--- src/rtl/uart_frame_rx.sv ---
// uart_frame_rx: assembles SOF/LEN/payload/CRC-8 frames from a UART byte stream and
// holds one verified frame for the consumer behind a valid/ack handshake.
//
// state   | meaning
// HUNT    | waiting for SOF; also parks here while a frame is held
// LEN     | expecting the length byte
// PAYLOAD | storing payload bytes
// CHECK   | expecting the CRC byte
// DONE    | publish the frame (1 cycle)
// ERR     | report a discarded frame (1 cycle)
module uart_frame_rx #(
    parameter int          MAX_LEN        = 16,
    parameter logic [7:0]  SOF_BYTE       = 8'hA5,
    parameter int          TIMEOUT_CYCLES = 50000000
) (
    input  logic       clk,
    input  logic       reset,
    input  logic       rx_done,
    input  logic [7:0] rx_data,
    output logic       frame_valid,
    output logic [7:0] frame_len,
    input  logic       frame_ack,
    input  logic [7:0] rd_addr,
    output logic [7:0] rd_data,
    output logic       crc_error,
    output logic       overrun,
    output logic [1:0] status
);

    localparam int             AW         = (MAX_LEN > 1) ? $clog2(MAX_LEN) : 1;
    localparam int             TW         = $clog2(TIMEOUT_CYCLES + 1);
    localparam logic [TW-1:0]  TIMER_LAST = TW'(TIMEOUT_CYCLES - 1);
    localparam logic [TW-1:0]  TIMER_ONE  = TW'(1);
    localparam logic [7:0]     MAX_LEN_B  = 8'(MAX_LEN);

    typedef enum logic [2:0] {
        S_HUNT, S_LEN, S_PAYLOAD, S_CHECK, S_DONE, S_ERR
    } state_t;

    state_t        state, state_next;
    logic [7:0]    crc;
    logic [7:0]    len_q;
    logic [7:0]    idx;
    logic [TW-1:0] timer;
    logic [7:0]    buffer [MAX_LEN];

    logic byte_ok, active, timed_out, len_bad;

    function automatic logic [7:0] crc8_next(input logic [7:0] crc_in, input logic [7:0] data);
        logic [7:0] c;
        c = crc_in ^ data;
        for (int i = 0; i < 8; i++) begin
            c = c[7] ? ((c << 1) ^ 8'h07) : (c << 1);
        end
        return c;
    endfunction

    // a held frame blocks all input; bytes are counted as overruns instead
    assign byte_ok   = rx_done & ~frame_valid;
    assign active    = (state == S_LEN) || (state == S_PAYLOAD) || (state == S_CHECK);
    assign timed_out = active && !rx_done && (timer == TIMER_LAST);
    assign len_bad   = (rx_data == 8'd0) || (rx_data > MAX_LEN_B);

    always_comb begin
        state_next = state;
        case (state)
            S_HUNT: begin
                if (byte_ok && rx_data == SOF_BYTE) state_next = S_LEN;
            end
            S_LEN: begin
                if (byte_ok)        state_next = len_bad ? S_ERR : S_PAYLOAD;
                else if (timed_out) state_next = S_ERR;
            end
            S_PAYLOAD: begin
                if (byte_ok) begin
                    if (idx == len_q - 8'd1) state_next = S_CHECK;
                end else if (timed_out) begin
                    state_next = S_ERR;
                end
            end
            S_CHECK: begin
                if (byte_ok)        state_next = (rx_data == crc) ? S_DONE : S_ERR;
                else if (timed_out) state_next = S_ERR;
            end
            S_DONE:  state_next = S_HUNT;
            S_ERR:   state_next = S_HUNT;
            default: state_next = S_HUNT;
        endcase
    end

    always_ff @(posedge clk) begin
        if (reset) begin
            state       <= S_HUNT;
            crc         <= 8'd0;
            len_q       <= 8'd0;
            idx         <= 8'd0;
            timer       <= '0;
            frame_valid <= 1'b0;
            frame_len   <= 8'd0;
            rd_data     <= 8'd0;
            crc_error   <= 1'b0;
            overrun     <= 1'b0;
            status      <= 2'b00;
        end else begin
            state     <= state_next;
            crc_error <= (state_next == S_ERR);
            overrun   <= rx_done & frame_valid;
            timer     <= (!active || byte_ok) ? '0 : timer + TIMER_ONE;

            case (state)
                S_HUNT: if (byte_ok && rx_data == SOF_BYTE) crc <= 8'd0;
                S_LEN: begin
                    if (byte_ok && !len_bad) begin
                        len_q <= rx_data;
                        crc   <= crc8_next(crc, rx_data);
                        idx   <= 8'd0;
                    end
                end
                S_PAYLOAD: begin
                    if (byte_ok) begin
                        crc <= crc8_next(crc, rx_data);
                        idx <= idx + 8'd1;
                    end
                end
                default: ;
            endcase

            if (state == S_HUNT && state_next == S_LEN) status <= 2'b01;
            else if (state == S_DONE)                   status <= 2'b10;
            else if (state_next == S_ERR)               status <= 2'b11;

            if (state == S_DONE) begin
                frame_valid <= 1'b1;
                frame_len   <= len_q;
            end else if (frame_ack) begin
                frame_valid <= 1'b0;
            end

            rd_data <= (rd_addr < MAX_LEN_B) ? buffer[rd_addr[AW-1:0]] : 8'd0;
        end
    end

    always_ff @(posedge clk) begin
        if (state == S_PAYLOAD && byte_ok) buffer[idx[AW-1:0]] <= rx_data;
    end

endmodule

--- config.mk ---
export PLATFORM = asap7
export DESIGN_NAME = uart_frame_rx
export DESIGN_NICKNAME = d
export VERILOG_FILES = /design/src/rtl/uart_frame_rx.sv
export SDC_FILE = /design/constraint.sdc
export NUM_CORES = 1
export LEC_CHECK = 0
export ABC_CLOCK_PERIOD_IN_PS = 870
export BUFFER_PORTS_ARGS = -buffer_cell BUFx2_ASAP7_75t_R
export CAP_MARGIN = 15
export CORE_MARGIN = 3
export CORE_UTILIZATION = 62
export CORNER = WC
export DETAILED_ROUTE_END_ITERATION = 12
export PLACE_DENSITY_LB_ADDON = 0.08
export SLEW_MARGIN = 20
export SYNTH_ARGS = -nofsm -noshare
export SYNTH_HDL_FRONTEND = slang
export SYNTH_SLANG_ARGS = --single-unit
--- constraint.sdc ---
# times in ps, capacitances in fF
create_clock -name clk -period 870 [get_ports clk]
set_input_delay 261 -clock clk [delete_from_list [all_inputs] [get_ports clk]]
set_output_delay 261 -clock clk [all_outputs]
set_load 2 [all_outputs]
# --- Yosys cells after proc, flatten, opt, wreduce, memory -nomap -nowiden ---
# Memories as Yosys holds them, arrays and structs flattened. A register that Yosys moved wholly into a read port is not among the register bits.
# Index checks and enable logic that the tools add are counted.
classes:
  add_sub_neg: 3
  multipliers: 0
  n_div: 0
  n_lt_le_gt_ge: 2
  n_eq_ne: 13
  n_shift: 0
  mux: 31
  n_bitwise: 13
  n_reduce_logical: 26
op_table:
  columns: ["op", "count"]
  rows:
  - ["$mux 3", 15]
  - ["$mux 8", 5]
  - ["$add 26x1->26 const B", 1]
  - ["$eq 26x26->1 const B", 1]
  - ["$not 3->3", 8]
  - ["$pmux 8 s3", 1]
  - ["$eq 8x8->1", 2]
  - ["$pmux 8 s2", 1]
  - ["$pmux 3 s4", 1]
  - ["$add 8x1->8 const B", 1]
  - ["$eq 8x8->1 const B", 1]
  - ["$gt 8x5->1 const B", 1]
  - ["$logic_not 8->1", 1]
  - ["$lt 8x5->1 const B", 1]
  - ["$sub 8x1->8 const B", 1]
  - ["$xor 8x8->8", 1]
  - ["$eq 3x1->1 const B", 2]
  - ["$eq 3x2->1 const B", 2]
  - ["$eq 3x3->1 const B", 2]
  - ["$logic_and 1x1->1", 6]
  - ["$mux 1", 6]
  - ["$reduce_bool 2->1", 3]
  - ["$reduce_bool 3->1", 2]
  - ["$reduce_or 2->1", 3]
  - ["11 further kinds", 20]
totals:
  register_bits: 66
  latchBits: 0
  ramBits: 128
  romBits: 0
  inputBits: 20
  out_inout_bits: 21
  elab_cells: 100
  mem_count: 1
memory_table:
  columns: ["name", "depth", "word_bits", "rd", "rd_clocked_by_memory_dff", "write_ports", "line_no", "source"]
  rows:
  - ["buffer", 16, 8, 1, 1, 1, "45", "logic [7:0] buffer [MAX_LEN];"]

# --- Depth between registers and ports, before layout ---
# Gate-level depths: netlist of the first run.
logic_depth:
  depth_word: 19
  depth_mapped: 11
  depth_no_buf: 7

# --- Least setup slack after synthesis of the first run ---
# Ideal clock, no wire load.
synth_path:
  path_kind: "input to register"
  startpoint: "input port rx_data[6]"
  endpoint: "register status[0]"
  arrival_ps: 689.0
  t_required_ps: 860.8
  path_slack_ps: 171.9
  cell_stages: 9
  n_path_buf: 2
  path_cell_list: "BUFx2 XNOR2x2 OR4x1 OR5x1 AO21x1 OR4x1 OA21x2 BUFx2 OA21x2"
synth_between:
  elab_chain_cells: 8
  word_cells_on_any_way: 17
  classes_between: "order compare: 1; eq/ne: 4; mux: 7; reduce/logical: 5"
synth_rtl:
  columns: ["element", "line_no", "source"]
  rows:
  - ["from (decl)", "19", "input logic [7:0] rx_data,"]
  - ["$gt 8x5->1 / $logic_not 8->1 (equally long branches)", "62", "assign len_bad = (rx_data == 8'd0) || (rx_data > MAX_LEN_B);"]
  - ["$logic_or 1x1->1", "62", null]
  - ["$mux 3 (2 in a row)", "71", "if (byte_ok) state_next = len_bad ? S_ERR : S_PAYLOAD;"]
  - ["$pmux 3 s4 *", "66", "case (state)"]
  - ["$eq 3x1->1", "128", "if (state == S_HUNT && state_next == S_LEN) status <= 2'b01;"]
  - ["$logic_and 1x1->1", "128", null]
  - ["$reduce_bool 3->1 (no line) / $mux 1 (equally long branches)", null, null]
  - ["to (signal assigned)", "128", null]
  - ["to (signal assigned)", "129", "else if (state == S_DONE) status <= 2'b10;"]
  - ["to (signal assigned)", "130", "else if (state_next == S_ERR) status <= 2'b11;"]
  - ["to (decl)", "27", "output logic [1:0] status"]
# Mark *: on every way between the ends. The rest lies on a longest branch, timed or not.
# A chain may end at the register's enable or synchronous reset.

# --- Worst setup path after layout of the first run ---
layout_path:
  startpoint: "register timer[0]"
  endpoint: "register timer[25]"
layout_between:
  elab_chain_cells: 1
layout_rtl:
  columns: ["element", "line_no", "source"]
  rows:
  - ["from (decl)", "44", "logic [TW-1:0] timer;"]
  - ["from (signal assigned)", "108", "timer <= (!active || byte_ok) ? '0 : timer + TIMER_ONE;"]
  - ["$add 26x1->26", "108", null]
# No other way between the ends.

==> results by group, run 1 <==
Finish
  – Nets: 1140
  – N_diodes: 0
  – Final Non-Filler Cells: 1248
  – Area growth syn-to-layout: 4.70%
  – Share of post-route cells with drive strength above 1: 0.282

CTS
  – Htree depth: 1
  – Clock root buffer: BUFx4
  – CTS tree: built
  – Clk buf depth: 3
  – CTS resizes: 0
  – Cts-stage hold buffer count: 0
  – Worst skew pair latency: 139 ps
  – Worst-path clk slew: 23 ps
  – # clock sinks: 202
  – Post-CTS Setup Inserts: 0
  – Total CTS buffers: 25

Critical path
  – Crit Path Class: flop to flop
  – Cell Chain, Critical Path: OR5x2 > OR4x2 > OR5x2 > OR3x1 > OR3x1 > XOR2x2 > AND2x4
  – Worst Path Max Fanout: 7
  – Flop2flop setup slack: 249 ps
  – Arr. time, crit path: approximately 740 ps
  – Critical Path Sink: timer[25]
  – Critical path endpoint category: flop
  – Worst EP required: 987 ps
  – Critical path origin: timer[0]
  – Critical-path top delay cell: OR5x2
  – FF-to-FF End: timer[25]
  – Reg-to-reg startpoint: timer[0]
  – Startpoint type of the worst setup path: flop
  – Worst R2R Path Depth: 7
  – Largest stage delay, worst path: between 100 and 150 ps

Synth
  – Leading area contributor after synthesis: DFFHQNx1
  – Seq cells post-synth: 202
  – Most instantiated cells after synthesis: 202 x DFFHQNx1, 154 x NAND2x1, 110 x INVx1, 99 x BUFx2, 93 x NOR2x1
  – Mapped Nets: 1160
  – Top_reg_cell synth: DFFHQNx1
  – Syn Std Cell Area: 142 um2
  – Main area contributors after synthesis: DFFHQNx1 41%, NAND2x1 9.5%, OA211x2 6.7%
  – Asr flop ratio synth: 0
  – Sequential-to-total area share from yosys stat: 0.414
  – Mapped Cells: 1140
  – Avg Cell Area, Syn: 0.125 um2
  – Yosys warning count: 1
  – Top-count cell post-synth: DFFHQNx1
  – Post-synth top area share: 0.414
  – Unique masters post-synth: 29

Die
  – Initial Utilization: 0.633
  – IO Pins: around 40
  – Die Wd: 21.1 um
  – Core ar.: 225 um2
  – Die Y: approximately 21 um
  – Die area: around 450 um2
  – # rows: 55

STA
  – Worst Tran Pin Value: 234 ps
  – Max Fclk: 1610 MHz
  – Pins over their slew limit: 0
  – Final hold violations: 0
  – Slew Limit Headroom: 0.269
  – Post-route setup TNS: 0 ps
  – Fin Hold WS: 96.2 ps
  – RSZ-0062 raised after global routing: no
  – Period utilisation layout: 0.714
  – Fin crit period: between 600 and 700 ps
  – Worst Skew: approximately 13 ps
  – Final setup viols: 0
  – Setup WS post-layout: 249 ps

Route
  – Total iterations of the first detailed-routing run: 4
  – DRT Wirelength: between 2000 and 3000 um
  – Routed len/inst: a little over 2 um
  – DR vias/cell: 7.29
  – Post-route DRC: 0
  – Vias: 9093
  – Post-DRT Antenna Nets: 0
  – DRT iter0 DRCs: 305

Hold path
  – Worst hold path type: flop to flop

GRT
  – Via count of the first global-routing pass: approximately 8100
  – Largest net degree at the start of global routing: a little under 70
  – GR Util All Layers: 0.0662
  – First-pass GRT wire length: 4040 um
  – GR Overflow Total: 0

Power
  – Combinational share of power: 0.063
  – VDD IR-drop max: 0.00144 V
  – Pwr Density: around 2900 mW/mm2
  – Switching share of power: 0.208
  – P_int: between 0.0003 and 0.0004 W
  – Final Power: around 0.00044 W
  – Sw Pwr: between 0.00009 and 0.0001 W
  – Sequential group share of total power: 0.505
  – Clk pwr share: 0.432
  – Leakage: roughly 1900 nW

Placed design
  – Final HPWL DP: 1700 um
  – RePlAce Congestion: between 0.5 and 0.6
  – Pre-CTS WS: 142 ps
  – Placed Cells: 1203
  – IO buf count: 40

Run
  – Reported max-cap violation count: 0

Run status
  – Status: completed
worst min-delay path by stage:
stage                   start         to  depth (start not counted)
detailed placement  timer[19]  timer[19]                          2
global route         timer[4]   timer[4]                          2
finish              timer[19]  timer[19]                          2
floorplan           timer[19]  timer[19]                          2
global placement    timer[19]  timer[19]                          2
CTS                 timer[19]  timer[19]                          2
critical path, delay by kind of cell, from the launching register on:
family	cells	cell delay [ps]
simple gates	6	443
flops	1	102
xor+xnor	1	55
through the flow:
step,cell area (um2),util
2_1_floorplan,142,-
3_3_place_gp,142,0.633
3_5_place_dp,142,0.633
4_1_cts,149,0.663
5_1_grt,149,0.663
6_report,149,0.663
sequential cells by signal, summed over array words and instances, names as in the netlist:
register / cells
crc: 8
len_q: 8
idx: 8
overrun: 1
frame_valid: 1
crc_error: 1
state: 3
status: 2
frame_len: 8
rd_data: 8
timer: 26
buffer: 128
final cells by class:
class                   instances  area (um2)
fillers                      1246        75.6
inverters                     110        4.81
well taps                     110        3.21
clock buffers                  45        6.75
multi-input cells             729        71.3
flip-flops and latches        202        58.9
repair buffers                 52        3.94
cell families (layout without fill, tap and decap cells):
group           after synthesis  in the layout  synth area share
simple gates                440            440             0.277
flops                       202            202             0.414
xor+xnor                     32             32            0.0361
compound gates              257            257             0.188
buf+inv                     209            207            0.0846
per-layer routing:
metal / routed length, um / global-route usage / up-vias
M7: 0 / 0 / -
M6: 0 / 0 / 0
M5: 41 / 0.0110 / 0
M4: 269 / 0.0238 / 34
M3: 1200 / 0.130 / 392
M2: 1050 / 0.155 / 4945
M1: - / - / 3722
power by group through the flow:
stage                     clock network, W  registers, W  logic [W]
final                             0.000188      0.000220  0.0000274
after global placement                   0      0.000227  0.0000273
after floorplan                          0      0.000227  0.0000238
after global routing              0.000196      0.000220  0.0000287
after CTS                         0.000189      0.000220  0.0000275
after detailed placement                 0      0.000227  0.0000275
cells in the final DEF, fill, tap and decap left out, types with 5 or more instances in the layout:
cell type / netlist / routed
AND2x2: 17 / 17
AND3x1: 52 / 52
AO21x1: 85 / 85
AOI21x1: 5 / 5
BUFx10: 0 / 6
BUFx2: 99 / 54
BUFx4f: 0 / 8
BUFx8: 0 / 22
DFFHQNx1: 202 / 202
INVx1: 110 / 110
NAND2x1: 154 / 154
NOR2x1: 93 / 93
OA211x2: 82 / 82
OA21x2: 68 / 68
OAI21x1: 8 / 8
OAI22x1: 6 / 6
OR2x2: 16 / 16
OR3x1: 77 / 77
OR4x1: 11 / 11
XNOR2x2: 16 / 16
XOR2x2: 16 / 16
(Power assumes the default switching activity.)
==> inputs of run 2 (changes only) <==
--- a/config.mk
+++ b/config.mk
@@ -5,11 +5,11 @@
 export SDC_FILE = /design/constraint.sdc
 export NUM_CORES = 1
 export LEC_CHECK = 0
-export ABC_CLOCK_PERIOD_IN_PS = 870
+export ABC_CLOCK_PERIOD_IN_PS = 570
 export BUFFER_PORTS_ARGS = -buffer_cell BUFx2_ASAP7_75t_R
 export CAP_MARGIN = 15
 export CORE_MARGIN = 3
-export CORE_UTILIZATION = 62
+export CORE_UTILIZATION = 56
 export CORNER = WC
 export DETAILED_ROUTE_END_ITERATION = 12
 export PLACE_DENSITY_LB_ADDON = 0.08
==> constraint.sdc (replaced) <==
# times in ps, capacitances in fF
create_clock -name clk -period 570 [get_ports clk]
set_input_delay 171 -clock clk [delete_from_list [all_inputs] [get_ports clk]]
set_output_delay 171 -clock clk [all_outputs]
set_load 2 [all_outputs]
==> run 2 against run 1 <==
Non-clock buffer count grew 61; die area grew 7.6%; combinational power increased by 61%; maximum frequency grew 13%.
==> results by group, run 2 (same netlist as run 1, synthesis figures left out) <==
Run status
  – Status: completed

STA
  – Post-route setup TNS: 0 ps
  – Slew Limit Headroom: 0.579
  – Worst Skew: 11.5 ps
  – Worst Tran Pin Value: 135 ps
  – Final setup viols: 0
  – RSZ-0062 raised after global routing: no
  – Max Fclk: 1810 MHz
  – Fin crit period: 551 ps
  – Final hold violations: 0
  – Setup WS post-layout: 18.6 ps
  – Period utilisation layout: 0.967
  – Pins over their slew limit: 0

Power
  – Final Power: 0.000641 W
  – VDD IR-drop max: 0.00226 V
  – Leakage: ~2000 nW
  – P_int: 0.000504 W
  – Clk pwr share: 0.409
  – Combinational share of power: 0.069
  – Switching share of power: 0.212
  – Pwr Density: 4180 mW/mm2
  – Sequential group share of total power: 0.523
  – Sw Pwr: ~0.00014 W

Die
  – Core ar.: 249 um2
  – # rows: between 50 and 60
  – Die Wd: 21.9 um
  – IO Pins: 41
  – Initial Utilization: 0.572
  – Die Y: 21.9 um
  – Die area: 481 um2

CTS
  – CTS tree: built
  – Worst-path clk slew: ~23 ps
  – CTS resizes: 0
  – Post-CTS Setup Inserts: 0
  – Total CTS buffers: 25
  – Worst skew pair latency: ~140 ps
  – Clk buf depth: 3
  – Htree depth: 1
  – # clock sinks: a little over 200
  – Clock root buffer: BUFx4
  – Cts-stage hold buffer count: 0

Finish
  – N_diodes: 0
  – Nets: roughly 1200
  – Commonest non-fill, non-tap cell in the layout: DFFHQNx1
  – Share of post-route cells with drive strength above 1: 0.316
  – Commonest cells after routing, fill and taps aside: 202 x DFFHQNx1, 154 x NAND2x1, 110 x INVx1, 93 x NOR2x1, 86 x BUFx2
  – Final Non-Filler Cells: 1310
  – Number of flip-flops under the largest register name: around 130
  – Area growth syn-to-layout: 8.00%

Critical path
  – Flop2flop setup slack: 19 ps
  – Startpoint type of the worst setup path: flop
  – WP depth: 7
  – Critical-path top delay cell: OR5x2
  – Crit Path Class: flop to flop
  – Worst Path Max Fanout: 3
  – Worst EP required: 690 ps
  – CP delay by family, top: simple AND/OR/NAND/NOR gates
  – Arr. time, crit path: 672 ps
  – Critical path endpoint category: flop
  – Worst R2R Path Depth: 7
  – Cell Chain, Critical Path: OR5x2 > OR4x2 > OR5x2 > OR3x1 > OR3x1 > XOR2x2 > AND2x4
  – WP buf/inv: 0
  – Largest stage delay, worst path: 92 ps

Route
  – DR vias/cell: 7.12
  – Post-route DRC: 0
  – Post-DRT Antenna Nets: 0
  – DRT Wirelength: 2680 um
  – Routed len/inst: between 2 and 2.5 um
  – Vias: 9323
  – DRT iter0 DRCs: 177
  – Total iterations of the first detailed-routing run: 4

Placed design
  – RePlAce Congestion: ~0.53
  – Pre-CTS WS: -14.2 ps
  – IO buf count: 40
  – Final HPWL DP: ~1900 um
  – Placed Cells: 1270

Hold path
  – Worst hold path type: input pin to flop
  – Hold depth: 2

GRT
  – GR Overflow Total: 0
  – Largest net degree at the start of global routing: 39
  – Via count of the first global-routing pass: a little over 8000
  – First-pass GRT wire length: 4210 um
  – GR Util All Layers: 0.0652

Run
  – Reported max-cap violation count: 0
[run 2: cell count changes in the layout (fill, tap and decap cells not counted)]
cell	change
BUFx2	+32
BUFx3	+17
BUFx6f	+8
BUFx10	-4
BUFx4f	+2
BUFx5	+1
[run 2: worst paths after layout]
kind              from        end
max           timer[3]  timer[25]
min            rx_done    overrun
min reg2reg  timer[19]  timer[19]
max reg2reg   timer[3]  timer[25]
[run 2: final cells by class]
type,count,area (um2)
fillers,1378,95.0
multi-input cells,729,71.3
clock buffers,40,5.95
flip-flops and latches,202,58.9
repair buffers,113,9.26
well taps,116,3.38
inverters,110,4.81
[run 2: per-stage QoR]
stage | hold slack (ps) | cell area, um2 | util
CTS | 61.7 | 154 | 0.618
finish | 66.5 | 154 | 0.618
global route | 56.9 | 154 | 0.618
global placement | 95.0 | 148 | 0.594
detailed placement | 94.5 | 148 | 0.594
floorplan | 92.7 | 143 | -
[run 2: power groups by stage]
| stage | registers, W | logic, W | clock network [W] |
|---|---|---|---|
| floorplan | 0.000346 | 0.0000365 | 0 |
| global placement | 0.000346 | 0.0000441 | 0 |
| detailed placement | 0.000346 | 0.0000443 | 0 |
| CTS | 0.000335 | 0.0000444 | 0.000265 |
| global route | 0.000335 | 0.0000463 | 0.000277 |
| finish | 0.000335 | 0.0000442 | 0.000262 |
[run 2: metal layers]
metal | up-vias | global-route usage | wire length [um]
M1 | 3839 | - | -
M2 | 5091 | 0.154 | 1110
M3 | 349 | 0.128 | 1240
M4 | 44 | 0.0231 | 268
M5 | 0 | 0.0118 | 63
M6 | 0 | 0 | 0
M7 | - | 0 | 0
==> inputs of run 3 (changes only) <==
--- a/config.mk
+++ b/config.mk
@@ -12,6 +12,7 @@
 export CORE_UTILIZATION = 56
 export CORNER = WC
 export DETAILED_ROUTE_END_ITERATION = 12
+export GPL_TIMING_DRIVEN = 0
 export PLACE_DENSITY_LB_ADDON = 0.08
 export SLEW_MARGIN = 20
 export SYNTH_ARGS = -nofsm -noshare
==> run 3 against run 2 <==
Final cell count up 2.4%; via count up 3.6%; wire length up 12%; highest routed layer unchanged; worst setup slack worse by 7.0 ps; clock power up 2%; power up 1.2%; register-to-register slack worse by 7 ps; count of clock-buffer cells in the layout up 3; combinational power up 3%.
==> results by group, run 3 (same netlist as run 1, synthesis figures left out) <==
Route
  – DRT Wirelength: about 3000 um
  – M2 WL: 1180 um
  – DR WL M3: 1440 um
  – Routed len/inst: roughly 2.2 um
  – Vias: about 9700
  – M4 routed WL: around 300 um
  – DR vias/cell: ~7
  – Total iterations of the first detailed-routing run: 3
  – Post-DRT Antenna Nets: 0
  – Post-route DRC: 0
  – DRT iter0 DRCs: 266

Critical path
  – Reg-to-reg startpoint: timer[3]
  – FF-to-FF End: timer[25]
  – Flop2flop setup slack: about 12 ps
  – Worst R2R Path Depth: 7
  – Critical path endpoint category: flop
  – Worst EP required: 692 ps
  – Largest stage delay, worst path: 99 ps
  – Arr. time, crit path: 681 ps
  – Cell Chain, Critical Path: OR5x2 > OR4x2 > OR5x2 > OR3x1 > OR3x1 > XOR2x2 > AND2x4
  – Worst Path Max Fanout: 4
  – Crit Path Class: flop to flop
  – Startpoint type of the worst setup path: flop
  – Critical-path top delay cell: OR5x2

Finish
  – Nets: 1229
  – Commonest non-fill, non-tap cell in the layout: DFFHQNx1
  – Final core occ: 0.625
  – Number of flip-flops under the largest register name: 128
  – Area growth syn-to-layout: 9.29%
  – Share of post-route cells with drive strength above 1: 0.333
  – Commonest cells after routing, fill and taps aside: 202 x DFFHQNx1, 154 x NAND2x1, 139 x BUFx2, 110 x INVx1, 93 x NOR2x1
  – Cell area after layout: 155 um2
  – N_diodes: 0

Hold path
  – Hold EP: overrun
  – Hold depth: 2
  – HP Start: rx_done
  – Worst hold path type: input pin to flop

Power
  – Clk pwr share: 0.413
  – Pwr Density: 4180 mW/mm2
  – Sequential group share of total power: 0.516
  – Leakage: between 2000 and 2500 nW
  – Combinational share of power: 0.070
  – Sw Pwr: 0.000140 W
  – Switching share of power: 0.215
  – Final Power: 0.000649 W
  – VDD IR-drop max: 0.00248 V
  – P_int: between 0.0005 and 0.0006 W

Placed design
  – Final HPWL DP: around 2100 um
  – IO buf count: 34
  – RePlAce Congestion: between 0.5 and 0.6
  – DP Area: 149 um2

CTS
  – Worst skew pair latency: about 140 ps
  – Cts-stage hold buffer count: 0
  – Total CTS buffers: 26
  – CTS tree: built
  – Clk buf depth: 3
  – Htree depth: 1
  – Worst-path clk slew: 23 ps
  – # clock sinks: between 200 and 250
  – Clock root buffer: BUFx4

Die
  – IO Pins: 41
  – Initial Utilization: 0.572
  – # rows: 58
  – Die area: around 480 um2
  – Core ar.: ~250 um2
  – Die Wd: 21.9 um
  – Die Y: about 22 um

GRT
  – GR Overflow Total: 0
  – Largest net degree at the start of global routing: 13
  – First-pass GRT wire length: 4630 um
  – Via count of the first global-routing pass: 8817
  – GR Util All Layers: 0.0732

STA
  – Post-route setup TNS: 0 ps
  – Max Fclk: between 1500 and 2000 MHz
  – Fin Hold WS: 61.4 ps
  – Final setup viols: 0
  – Worst Tran Pin Value: 129 ps
  – RSZ-0062 raised after global routing: no
  – Period utilisation layout: 0.980
  – Pins over their slew limit: 0
  – Slew Limit Headroom: 0.597
  – Fin crit period: 558 ps
  – Final hold violations: 0
  – Worst Skew: 9.98 ps

Run
  – Reported max-cap violation count: 0

Run status
  – Status: completed
==> run 3: per-stage QoR <==
| step | setup WS (ps) | cells |
|---|---|---|
| floorplan | -28.5 | 1140 |
| global placement | -64.5 | 1290 |
| detailed placement | -64.6 | 1290 |
| CTS | 12.8 | 1341 |
| global route | 2.00 | 1341 |
| finish | 11.6 | 1341 |
==> run 3: critical path, delay by kind of cell, from the launching register on <==
kind / cells / cell delay (ps)
simple gates: 6 / 401
flops: 1 / 84
xor+xnor: 1 / 54
==> run 3: how the worst max path moves through the flow <==
stage                     cells after the start  startpoint            end
final                                         7    timer[3]      timer[25]
after global routing                          7    timer[3]      timer[25]
after CTS                                     7    timer[3]      timer[25]
after detailed placement                      9     rx_done   buffer[4][7]
after global placement                       11     rx_done  buffer[12][6]
after floorplan                               7    timer[0]      timer[25]
==> run 3: routing by layer <==
layer | track usage | up-vias | share of wire
M4 | 0.0217 | 59 | 0.098
M1 | - | 3898 | -
M3 | 0.146 | 459 | 0.48
M5 | 0.0162 | 0 | 0.032
M2 | 0.170 | 5239 | 0.39
M7 | 0 | - | 0
M6 | 0 | 0 | 0
==> run 3: repair_timing <==
item                       4_1_cts  5_1_grt
resized for setup                0        2
setup endpoints to repair        1        4
pin swaps                        3        0
cloned                           0        0
setup buffers                    7        0
==> run 3: cell type report <==
class | instances | area (um2)
clock inverter | 1 | 0.0729
timing repair buffer | 41 | 2.99
fill | 1373 | 93.2
buffer | 99 | 7.87
multi-input combinational | 729 | 71.3
sequential | 202 | 58.9
clock buffer | 43 | 6.11
tap | 116 | 3.38
inverter | 110 | 4.81
==> run 3: power groups by stage <==
| stage | combinational [W] | sequential (W) | clock [W] |
|---|---|---|---|
| finish | 0.0000456 | 0.000335 | 0.000268 |
| global route | 0.0000475 | 0.000335 | 0.000283 |
| CTS | 0.0000455 | 0.000335 | 0.000271 |
| detailed placement | 0.0000454 | 0.000346 | 0 |
| global placement | 0.0000452 | 0.000346 | 0 |
| floorplan | 0.0000365 | 0.000346 | 0 |
